`src/rtl/mc_control_fsm_pkg.sv`:
```
// Shared encodings for the multicycle MIPS main control FSM.
// Optional illegal-opcode trap state is used when MC_ILLEGAL_TRAP_EN is set.
package mc_control_fsm_pkg;

  localparam int STATE_W = 4;

  typedef enum logic [STATE_W-1:0] {
    S_FETCH   = 4'd0,
    S_DECODE  = 4'd1,
    S_MEMADR  = 4'd2,
    S_MEMRD   = 4'd3,
    S_MEMWB   = 4'd4,
    S_MEMWR   = 4'd5,
    S_EXEC    = 4'd6,
    S_ALUWB   = 4'd7,
    S_BRANCH  = 4'd8,
    S_IMMEXEC = 4'd9,
    S_IMMWB   = 4'd10,
    S_JUMP    = 4'd11,
    S_TRAP    = 4'd12
  } state_e;

  localparam logic [5:0] OP_RTYPE = 6'b000000;
  localparam logic [5:0] OP_J     = 6'b000010;
  localparam logic [5:0] OP_BEQ   = 6'b000100;
  localparam logic [5:0] OP_BNE   = 6'b000101;
  localparam logic [5:0] OP_ADDI  = 6'b001000;
  localparam logic [5:0] OP_ANDI  = 6'b001100;
  localparam logic [5:0] OP_ORI   = 6'b001101;
  localparam logic [5:0] OP_LW    = 6'b100011;
  localparam logic [5:0] OP_SW    = 6'b101011;

  localparam logic [2:0] ALU_OP_ADD   = 3'd0;
  localparam logic [2:0] ALU_OP_SUB   = 3'd1;
  localparam logic [2:0] ALU_OP_AND   = 3'd2;
  localparam logic [2:0] ALU_OP_OR    = 3'd3;
  localparam logic [2:0] ALU_OP_FUNCT = 3'd4;

  localparam logic [1:0] ALUSRCB_RT      = 2'b00;
  localparam logic [1:0] ALUSRCB_FOUR    = 2'b01;
  localparam logic [1:0] ALUSRCB_IMM     = 2'b10;
  localparam logic [1:0] ALUSRCB_IMM_SH2 = 2'b11;

  localparam logic [1:0] PCSRC_ALU    = 2'b00;
  localparam logic [1:0] PCSRC_ALUOUT = 2'b01;
  localparam logic [1:0] PCSRC_JUMP   = 2'b10;
  localparam logic [1:0] PCSRC_EXC    = 2'b11;

  function automatic logic [2:0] imm_alu_op(input logic [5:0] op);
    logic [2:0] r;
    r = ALU_OP_ADD;
    if (op == OP_ANDI) r = ALU_OP_AND;
    if (op == OP_ORI)  r = ALU_OP_OR;
    return r;
  endfunction

  // Logical immediates are zero-extended, addi is sign-extended.
  function automatic logic imm_zext(input logic [5:0] op);
    return (op == OP_ANDI) || (op == OP_ORI);
  endfunction

endpackage

```
`src/rtl/mc_control_fsm_output_decode.sv`:
```
// Combinational state/opcode to datapath-control decode.
// Drives illegal_instr only when MC_ILLEGAL_TRAP_EN is defined.
module mc_control_fsm_output_decode
  import mc_control_fsm_pkg::*;
(
  input  logic       rst,
  input  state_e     state,
  input  logic [5:0] opcode,
  input  logic       zero,
  input  logic       mem_ready,
  output logic       mem_req,
  output logic       mem_we,
  output logic       i_or_d,
  output logic       ir_write,
  output logic       pc_write,
  output logic       reg_write,
  output logic       reg_dst,
  output logic       mem_to_reg,
  output logic       ext_sel,
  output logic       alu_src_a,
  output logic [1:0] alu_src_b,
  output logic [2:0] alu_op,
`ifdef MC_ILLEGAL_TRAP_EN
  output logic       illegal_instr,
`endif
  output logic [1:0] pc_src
);

  always_comb begin
    mem_req    = 1'b0;
    mem_we     = 1'b0;
    i_or_d     = 1'b0;
    ir_write   = 1'b0;
    pc_write   = 1'b0;
    reg_write  = 1'b0;
    reg_dst    = 1'b0;
    mem_to_reg = 1'b0;
    ext_sel    = 1'b0;
    alu_src_a  = 1'b0;
    alu_src_b  = ALUSRCB_RT;
    alu_op     = ALU_OP_ADD;
    pc_src     = PCSRC_ALU;
`ifdef MC_ILLEGAL_TRAP_EN
    illegal_instr = 1'b0;
`endif
    // Reset wins over state so a pending access is dropped at once.
    if (!rst) begin
      case (state)
        S_FETCH: begin
          mem_req   = 1'b1;
          alu_src_b = ALUSRCB_FOUR;
          ir_write  = mem_ready;
          pc_write  = mem_ready;
        end
        S_DECODE: alu_src_b = ALUSRCB_IMM_SH2;
        S_MEMADR: begin
          alu_src_a = 1'b1;
          alu_src_b = ALUSRCB_IMM;
        end
        S_MEMRD: begin
          mem_req = 1'b1;
          i_or_d  = 1'b1;
        end
        S_MEMWB: begin
          reg_write  = 1'b1;
          mem_to_reg = 1'b1;
        end
        S_MEMWR: begin
          mem_req = 1'b1;
          mem_we  = 1'b1;
          i_or_d  = 1'b1;
        end
        S_EXEC: begin
          alu_src_a = 1'b1;
          alu_op    = ALU_OP_FUNCT;
        end
        S_ALUWB: begin
          reg_write = 1'b1;
          reg_dst   = 1'b1;
        end
        S_BRANCH: begin
          alu_src_a = 1'b1;
          alu_op    = ALU_OP_SUB;
          pc_src    = PCSRC_ALUOUT;
          pc_write  = (opcode == OP_BNE) ? ~zero : zero;
        end
        S_IMMEXEC: begin
          alu_src_a = 1'b1;
          alu_src_b = ALUSRCB_IMM;
          ext_sel   = imm_zext(opcode);
          alu_op    = imm_alu_op(opcode);
        end
        S_IMMWB: begin
          reg_write = 1'b1;
          ext_sel   = imm_zext(opcode);
          alu_op    = imm_alu_op(opcode);
        end
        S_JUMP: begin
          pc_src   = PCSRC_JUMP;
          pc_write = 1'b1;
        end
`ifdef MC_ILLEGAL_TRAP_EN
        S_TRAP: begin
          illegal_instr = 1'b1;
          pc_src        = PCSRC_EXC;
          pc_write      = 1'b1;
        end
`endif
        default: ;
      endcase
    end
  end

endmodule

```
`src/rtl/mc_control_fsm.sv`:
```
// Multicycle MIPS main control: state register and next-state logic.
// MC_ILLEGAL_TRAP_EN adds the S_TRAP state and the illegal_instr output.
module mc_control_fsm
  import mc_control_fsm_pkg::*;
#(
  parameter int     S_W         = STATE_W,
  parameter state_e RESET_STATE = S_FETCH
) (
  input  logic           clk,
  input  logic           rst,
  input  logic [5:0]     opcode,
  input  logic           zero,
  input  logic           mem_ready,
  output logic           mem_req,
  output logic           mem_we,
  output logic           i_or_d,
  output logic           ir_write,
  output logic           pc_write,
  output logic           reg_write,
  output logic           reg_dst,
  output logic           mem_to_reg,
  output logic           ext_sel,
  output logic           alu_src_a,
  output logic [1:0]     alu_src_b,
  output logic [2:0]     alu_op,
  output logic [1:0]     pc_src,
`ifdef MC_ILLEGAL_TRAP_EN
  output logic           illegal_instr,
`endif
  output logic [S_W-1:0] state_dbg
);

  state_e state_q;
  state_e state_d;

  always_comb begin
    state_d = state_q;
    case (state_q)
      S_FETCH:
        if (mem_ready) state_d = S_DECODE;
      S_DECODE:
        case (opcode)
          OP_LW, OP_SW:              state_d = S_MEMADR;
          OP_RTYPE:                  state_d = S_EXEC;
          OP_BEQ, OP_BNE:            state_d = S_BRANCH;
          OP_ADDI, OP_ANDI, OP_ORI:  state_d = S_IMMEXEC;
          OP_J:                      state_d = S_JUMP;
`ifdef MC_ILLEGAL_TRAP_EN
          default:                   state_d = S_TRAP;
`else
          default:                   state_d = S_FETCH;
`endif
        endcase
      S_MEMADR:
        state_d = (opcode == OP_LW) ? S_MEMRD : S_MEMWR;
      S_MEMRD:
        if (mem_ready) state_d = S_MEMWB;
      S_MEMWR:
        if (mem_ready) state_d = S_FETCH;
      S_EXEC:    state_d = S_ALUWB;
      S_IMMEXEC: state_d = S_IMMWB;
      default:   state_d = S_FETCH;
    endcase
  end

  always_ff @(posedge clk) begin
    if (rst) state_q <= RESET_STATE;
    else     state_q <= state_d;
  end

  assign state_dbg = rst ? '0 : S_W'(state_q);

  mc_control_fsm_output_decode u_dec (
    .rst        (rst),
    .state      (state_q),
    .opcode     (opcode),
    .zero       (zero),
    .mem_ready  (mem_ready),
    .mem_req    (mem_req),
    .mem_we     (mem_we),
    .i_or_d     (i_or_d),
    .ir_write   (ir_write),
    .pc_write   (pc_write),
    .reg_write  (reg_write),
    .reg_dst    (reg_dst),
    .mem_to_reg (mem_to_reg),
    .ext_sel    (ext_sel),
    .alu_src_a  (alu_src_a),
    .alu_src_b  (alu_src_b),
    .alu_op     (alu_op),
`ifdef MC_ILLEGAL_TRAP_EN
    .illegal_instr(illegal_instr),
`endif
    .pc_src     (pc_src)
  );

endmodule

```
`config.mk`:
```
export PLATFORM = ihp-sg13g2
export DESIGN_NAME = mc_control_fsm
export DESIGN_NICKNAME = d
export VERILOG_FILES = /design/src/rtl/mc_control_fsm_pkg.sv /design/src/rtl/mc_control_fsm_output_decode.sv /design/src/rtl/mc_control_fsm.sv
export SDC_FILE = /design/constraint.sdc
export NUM_CORES = 1
export LEC_CHECK = 0
export BUFFER_PORTS_ARGS = -buffer_cell sg13g2_buf_2
export CELL_PAD_IN_SITES_DETAIL_PLACEMENT = 0
export CELL_PAD_IN_SITES_GLOBAL_PLACEMENT = 1
export CORE_AREA = 22 22 85 88
export CTS_BUF_LIST = sg13g2_buf_4
export CTS_CLUSTER_DIAMETER = 100
export DETAILED_ROUTE_END_ITERATION = 12
export DIE_AREA = 0 0 107 110
export PLACE_DENSITY = 0.72
export SETUP_SLACK_MARGIN = 0.5
export SLEW_MARGIN = 20
export SYNTH_ARGS = -nofsm -noshare
export SYNTH_HDL_FRONTEND = slang
export SYNTH_SLANG_ARGS = --single-unit
```
`constraint.sdc`:
```
create_clock -name clk -period 2.5 [get_ports clk]
set_input_delay 0.25 -clock clk [delete_from_list [all_inputs] [get_ports clk]]
set_output_delay 0.25 -clock clk [all_outputs]
set_load 0.02 [all_outputs]
```
# == Word-level counts from Yosys, hierarchy flattened ==
# Index checks and enable logic that the tools add are counted.
# totals
reg_bits,4
inputBits,10
word_cells,73
# classes
eq_ne,22
mux,36
bitwise_logic,1
reduce_logical,13
# ops
op,n
4-bit case mux with 7 select lines,1
1-bit two-way mux,20
4-bit case mux with 5 select lines,1
"6-bit by 4-bit == test with 1-bit output, second input constant",3
"4-bit by 3-bit == test with 1-bit output, second input constant",4
"4-bit == test, second input constant",4
4-bit two-way mux,4
"6-bit by 3-bit == test with 1-bit output, second input constant",2
"6-bit == test, second input constant",2
2-bit OR reduction,5
3-bit case mux with 3 select lines,1
3-bit OR reduction,3
"4-bit by 2-bit == test with 1-bit output, second input constant",2
2-bit two-way mux,4
"6-bit by 2-bit == test with 1-bit output, second input constant",1
6-bit zero test,1
3-bit two-way mux,2
"2-bit != test, second input constant",3
2-bit case mux with 3 select lines,1
"4-bit by 1-bit == test with 1-bit output, second input constant",1
4-bit zero test,1
2-bit case mux with 2 select lines,1
4-bit OR reduction,1
1-bit case mux with 3 select lines,1
3 further kinds,3

# == Depth between registers and ports, before layout ==
# Gate-level depths: netlist of run 1.
# logic_depth
depth_word,5
mapped_depth,6

# == Cells and area by module ==
# Synthesis of run 1 repeated with hierarchy kept, for this count alone.
# hier_totals
hier_cells,115
area_unflattened_um2,1337.1
# modules_own_cells
module,n_inst,cells_per_inst,area_each_um2,seq_area_each_um2
mc_control_fsm,1,59,772.9,196.0
mc_control_fsm_output_decode,1,56,564.3,0.0

# == Worst setup path before layout of run 1 ==
# OpenSTA, ideal clock, no wires.
# synth_timing
path_kind,reg2out
startpoint,register state_q[1]
endpoint,output alu_op[1]
arrival_time_ns,1.050
setup_slack_ns,1.200
path_stages_with_launch,7
n_path_buf,2
path_cell_list,dfrbpq_1 -> buf_4 -> inv_2 -> nor2_1 -> nor2b_1 -> nor4_1 -> buf_1
# synth_between
elab_chain_cells,4
# synth_rtl
item,line_no,source
start: declaration,mc_control_fsm.sv:33,state_e state_q;
start signal: assignment,mc_control_fsm.sv:68,else state_q <= state_d;
4-bit == test,mc_control_fsm_output_decode.sv:48,case (state)
2-bit OR reduction (no source line),--,
3-bit case mux with 3 select lines (*),mc_control_fsm_output_decode.sv:48,
3-bit two-way mux (*),mc_control_fsm_output_decode.sv:47,if (!rst) begin
end: declaration,mc_control_fsm.sv:25,"output logic [2:0] alu_op,"
# Every way passes the cells marked *; elsewhere a longest branch is shown, timed or not.

# == Worst setup path after layout of run 1 ==
# layout_timing
startpoint,input opcode[2]
endpoint,output pc_write
# layout_between
elab_chain_cells,4
# layout_rtl
item,line_no,source
start: declaration,mc_control_fsm.sv:11,"input logic [5:0] opcode,"
6-bit by 3-bit == test with 1-bit output,mc_control_fsm_output_decode.sv:85,pc_write = (opcode == OP_BNE) ? ~zero : zero;
1-bit two-way mux,mc_control_fsm_output_decode.sv:85,
1-bit case mux with 3 select lines,mc_control_fsm_output_decode.sv:48,
1-bit two-way mux,mc_control_fsm_output_decode.sv:47,
end: declaration,mc_control_fsm.sv:18,"output logic pc_write,"
# Every way passes these cells.

==> flow_summary.toml, run 1 <==
[finish]
regMostFlops = "state_q"
areaGrowthSynthToFinish_pct = 25.0
ff_latch_area_um2 = 196
final_util_pct = 36.9
multiInputGateArea_um2 = 856
n_antenna_cell = 0
drive_above_1_share_pct = 28.0
fin_nets = 155
largest_reg_flops = 4
num-fill-cells = 297
final_area_um2 = 1490
largestRegisters = "state_q: 4 flops"

[setup_path]
crit_start = "opcode[2]"
crit_type = "input pin to primary output"
worstReg2RegEnd = "state_q[1]"
timing.rr.start = "state_q[2]"
crit_cells = 7
reg2reg_slack_ps = 1290
reg2regPathDepth = 6
cp.required_ps = 2250
path_buf_inv = 2
crit_end = "pc_write"
crit_fanout = 5
start_kind = "input pin"
crit_path_frequent_cell = "buf_2"
max_stage_delay_ps = 190
critPathArrivalTime_ps = 1080
crit_slowest_cell = "nor2b_1"
cp_cell_sequence = "buf_2 -> nor2b_1 -> nand4_1 -> xnor2_1 -> a22oi_1 -> o21ai_1 -> buf_2"
crit_family = "simple AND/OR/NAND/NOR gates"
crit_path_end_kind = "primary output"

[sta]
post-route-period-util_pct = 53.4
drv_fanout = 0
min_period_ps = 1330
finalSetupViolCount = 0
drv_slew = 0
rsz0062_at_grt = "false"
fin_tns_setup_ps = 0
clock_skew_ps = 0.846
finalHoldViolCount = 0
max_slew_margin_pct = 90.6
setup_slack_ps = 1170
max_freq_ghz = 0.750
tightestPinTransition_ps = 236

[pwr]
seqPwrFrac_pct = 29.5
comb_power_share_pct = 56.2
p_leak_nw = 160
powerDensity_nw_per_um2 = 282
clockPowerShare_pct = 14.3
power_switching_uw = 179
sw_frac_of_total_pct = 42.6
internal-power_uw = 241
irDropWorstVdd_v = 0.00133

[synthesis]
synth_xor_area_share_pct = 3.65
synth.avg_cell_area_um2 = 11.0
syn_area_um2 = 1190
synth_compound_area_share_pct = 18.6
synthCells = 108
synth_comb_area_leader = "simple AND/OR/NAND/NOR gates"
ys_seq_elements = 4
yosysSeqAreaShare_pct = 16.4
yosysWarnings = 1
synthSimpleGateAreaFrac_pct = 49.6
synth_mux_area_share_pct = 0
netlist-cell-type-count = 29

[cts]
postCtsSetupRepairBufs = 0
cts_max_level = 1
insertion_delay_ps = 150
cts_buffers = 3
post_cts_resized = 0
holdBufCountCts = 0
cts_tree = "built"
cts-root-buf = "buf_4"
clk_pin_slew_ps = 30
clkSinkCount = 4
cts_max_path_buffers = 2

[drt]
dr.pass1.iters = 4
wl_per_cell_um = 22.7
post-route-drc-count = 0
viasPerCell = 5.71
num_vias = 816
first_iter_violations = 57
ant_nets = 0
drt_wl_total_mm = 3.24

[die]
die_h_um = 110
core_um2 = 4040
ios = 31
design.die.area_um2 = 11800
tapCellCount = 0
initial_core_util_pct = 29.5
rows = 17
dieWidth_um = 107

[worst_hold_path]
min-delay-start = "rst"
hold_class = "input pin to flop"

[grt]
grt_pass1_wl_mm = 5.03
grt_pass1_vias = 846
overflow = 0
antenna_found_initial = 0
grt_max_degree = 9
track_usage_pct = 3.90

[placed_design]
io_buffers = 30
dpl-instance-area_um2 = 1450
dpl.hpwl_mm = 2.75
gp_congestion = 0.500
preCtsSetupSlack_ps = 1180

[run_status]
status = "complete, no violations"

[flow_run]
maxCapViolCount = 0
-- worst register-to-register path, delay by kind of cell, from the launching register on --
family                    cells  stage delay (ps)
and+or+nand+nor               2              340
AOI/OAI and AO/OA             2              240
xor gates and xnor gates      1               90
DFF                           1              240
buffers and inverters         1              160
-- synthesized netlist by cell type (all sizes together) --
master  instances  area [um^2]
a21o            3         38.1
a21oi           9         87.1
a221oi          2         29.0
a22oi           2         21.7
and2            2         18.1
and3            1         12.7
buf             8         90.7
dfrbpq          4          196
inv             7         41.7
nand2          11         83.5
nand2b          4         36.3
nand3           1         9.07
nand3b          2         25.4
nand4           3         32.7
nor2           19          138
nor2b           4         36.3
nor3            8         72.6
nor4            7          109
o21ai           5         45.4
or2             2         18.1
tiehi           1         7.26
xnor2           3         43.5
-- how the worst min path moves through the flow --
stage,endpoint,cells after the start
final,state_q[0],2
after global routing,state_q[0],2
after CTS,state_q[0],2
after global placement,state_q[0],2
after detailed placement,state_q[0],2
after floorplan,state_q[3],2
-- per-layer routing --
layer   wire length (um)  vias to the layer above  global-route usage (%)
Metal3              1510                        6                    6.43
Metal5                 0                        -                       0
Metal4                54                        0                       0
Metal2              1680                      370                    9.48
Metal1                 -                      440                       -
-- cells in the final DEF, fill, tap and decap left out --
cell type | netlist | routed
buf_2 | 1 | 30
nor2_1 | 19 | 19
nand2_1 | 10 | 10
nor3_1 | 8 | 8
a21oi_1 | 8 | 8
buf_1 | 4 | 7
inv_1 | 5 | 5
o21ai_1 | 5 | 5
nor2b_1 | 4 | 4
nor4_1 | 4 | 4
nand2b_1 | 4 | 4
dfrbpq_1 | 4 | 4
tiehi | 1 | 4
nand4_1 | 3 | 3
a21o_1 | 3 | 3
xnor2_1 | 3 | 3
nor4_2 | 3 | 3
buf_4 | 2 | 3
inv_2 | 2 | 2
and2_1 | 2 | 2
nand3b_1 | 2 | 2
a22oi_1 | 2 | 2
or2_1 | 2 | 2
a221oi_1 | 2 | 2
nand2_2 | 1 | 1
nand3_1 | 1 | 1
and3_1 | 1 | 1
a21oi_2 | 1 | 1
-- through the flow --
step | power (mW) | hold WS (ps) | cells
final | 0.420 | 286 | 143
after global routing | 0.456 | 297 | 143
after CTS | 0.424 | 286 | 143
after detailed placement | 0.362 | 447 | 140
after global placement | 0.360 | 446 | 140
after floorplan | 0.297 | 364 | 111
-- final cells by class --
cell class	instances	area share, %
clock buffers	3	2.92
inverters	7	2.80
multi-input cells	88	57.5
flip-flops and latches	4	13.2
tie cells	4	1.95
repair buffers	37	21.7
-- logic make-up (layout without fill, tap and decap cells) --
family / after synthesis / after routing
DFF: 4 / 4
and+or+nand+nor: 64 / 64
xor gates and xnor gates: 3 / 3
AOI/OAI and AO/OA: 21 / 21
other: 1 / 4
buffers and inverters: 15 / 47
-- power groups by stage --
stage | logic [mW] | registers [mW] | clock network [mW]
2_1_floorplan | 0.184 | 0.113 | 0
3_3_place_gp | 0.235 | 0.125 | 0
3_5_place_dp | 0.237 | 0.125 | 0
4_1_cts | 0.238 | 0.124 | 0.0621
5_1_grt | 0.263 | 0.126 | 0.0668
6_report | 0.236 | 0.124 | 0.0599
Note: power is estimated with default switching activity, not from simulation.
==> inputs of run 2 (changes only) <==
==> constraint.sdc (replaced) <==
create_clock -name clk -period 1.4 [get_ports clk]
set_input_delay 0.14 -clock clk [delete_from_list [all_inputs] [get_ports clk]]
set_output_delay 0.14 -clock clk [all_outputs]
set_load 0.02 [all_outputs]
==> run 2 against run 1 <==
Effect of this change:
- setup slack got worse by 860 ps
- register-to-register slack got worse by 990 ps
- die area unchanged
- worst hold slack got worse by 120 ps
- clock skew increased by 0.94 ps
- global-route usage increased by 0.59 points
==> flow_summary.toml, run 2 (synthesis results as in run 1) <==
[run_status]
status = "complete, no violations"

[die]
dieWidth_um = 107
tapCellCount = 0
ios = 31
design.die.area_um2 = 11800
core_um2 = 4040
die_h_um = 110
initial_core_util_pct = 29.5
rows = 17

[finish]
final_common_cell = "buf_2"
n_antenna_cell = 0
regMostFlops = "state_q"
fin_nets = 186
largest_reg_flops = 4
largestRegisters = "state_q: 4 flops"
layout_common_cells = "36 x buf_2, 21 x buf_1, 14 x nor2_1"
areaGrowthSynthToFinish_pct = 75.6
drive_above_1_share_pct = 50.3

[pwr]
powerDensity_nw_per_um2 = 531
irDropWorstVdd_v = 0.00570
p_leak_nw = 137
total_power_mw = 1.11

[cts]
cts_max_path_buffers = 2
cts-root-buf = "buf_4"
insertion_delay_ps = 160
cts_buffers = 3
cts_tree = "built"
clk_pin_slew_ps = 30
clkSinkCount = 4
cts_max_level = 1

[grt]
antenna_found_initial = 0
overflow = 0
grt_pass1_wl_mm = 5.80
track_usage_pct = 4.49
grt_pass1_vias = 924
grt_max_degree = 9

[drt]
viasPerCell = 5.63
ant_nets = 0
post-route-drc-count = 0
dr.pass1.iters = 4
first_iter_violations = 65
num_vias = 986
drt_wl_total_mm = 4.01
wl_per_cell_um = 22.9

[sta]
fin_tns_setup_ps = 0
rsz0062_at_grt = "true"
finalSetupViolCount = 0
clock_skew_ps = 1.79
post-route-period-util_pct = 78.2
min_period_ps = 1100
tightestPinTransition_ps = 162
max_freq_ghz = 0.913
drv_fanout = 0
drv_slew = 0
max_slew_margin_pct = 93.5
finalHoldViolCount = 0

[setup_path]
cp.required_ps = 1440
max_stage_delay_ps = 210
crit_fanout = 5
crit_slowest_cell = "dfrbpq_2"
critPathArrivalTime_ps = 1130
crit_path_end_kind = "flop"
start_kind = "flop"
crit_type = "flop to flop"
cp_cell_sequence = "buf_1 -> xnor2_1 -> and2_2 -> nor4_2 -> buf_2 -> nor2b_1 -> nor3_1"

[placed_design]
io_buffers = 30
gp_congestion = 0.529
dpl.hpwl_mm = 2.82

[flow_run]
maxCapViolCount = 0

[worst_hold_path]
hold_class = "input pin to flop"
-- run 2: area by class of cell --
class                      count  area, um^2
clock inverter                 1        5.44
tie                            4        29.0
clock buffer                   3        43.5
inverter                       7        70.8
multi-input combinational     88         991
fill                         249        1950
sequential                     4         203
timing repair buffer          68         751
-- run 2: metrics by stage --
stage | hold WS, ps | instances | setup slack (ps) | utilization (%) | cell area [um^2]
after floorplan | 254 | 111 | 370 | - | 1300
after global placement | 323 | 140 | 328 | 37.3 | 1510
after detailed placement | 330 | 140 | 310 | 37.3 | 1510
after CTS | 175 | 168 | 334 | 47.8 | 1930
after global routing | 169 | 175 | 258 | 51.8 | 2090
final | 167 | 175 | 305 | 51.8 | 2090
-- run 2: report_power, final --
group | internal, mW | total [mW] | switching (mW)
Sequential | 0.201 | 0.245 | 0.0434
Clock | 0.0799 | 0.114 | 0.0340
Combinational | 0.388 | 0.753 | 0.365
Total | 0.669 | 1.11 | 0.443
-- run 2: layer usage --
metal	global-route usage, %	routed length [um]	vias up
Metal2	11.8	2230	459
Metal3	6.69	1700	18
Metal4	0	77	0
Metal1	-	-	509
Metal5	0	0	-
-- run 2: path summary, 6_finish.rpt --
| check | to | slack, ps | startpoint | cells past startpoint |
|---|---|---|---|---|
| worst max-delay path | state_q[2] | 300 | state_q[2] | 7 |
| worst min-delay path | state_q[0] | 170 | rst | 2 |
| worst max register to register | state_q[2] | 300 | state_q[2] | 7 |
| worst min register to register | state_q[0] | 550 | state_q[0] | 5 |
-- run 2: repair_timing --
item | CTS | global route
hold buffers | 0 | 0
pin swaps | 12 | 14
endpoints found under the setup margin | 23 | 22
resized for setup | 37 | 17
setup buffers | 24 | 7
-- run 2: critical path, delay by kind of cell (launching register included) --
family                    cells  cell delay [ps]
xor gates and xnor gates      1              110
DFF                           1              210
and+or+nand+nor               4              440
buffers and inverters         2              210
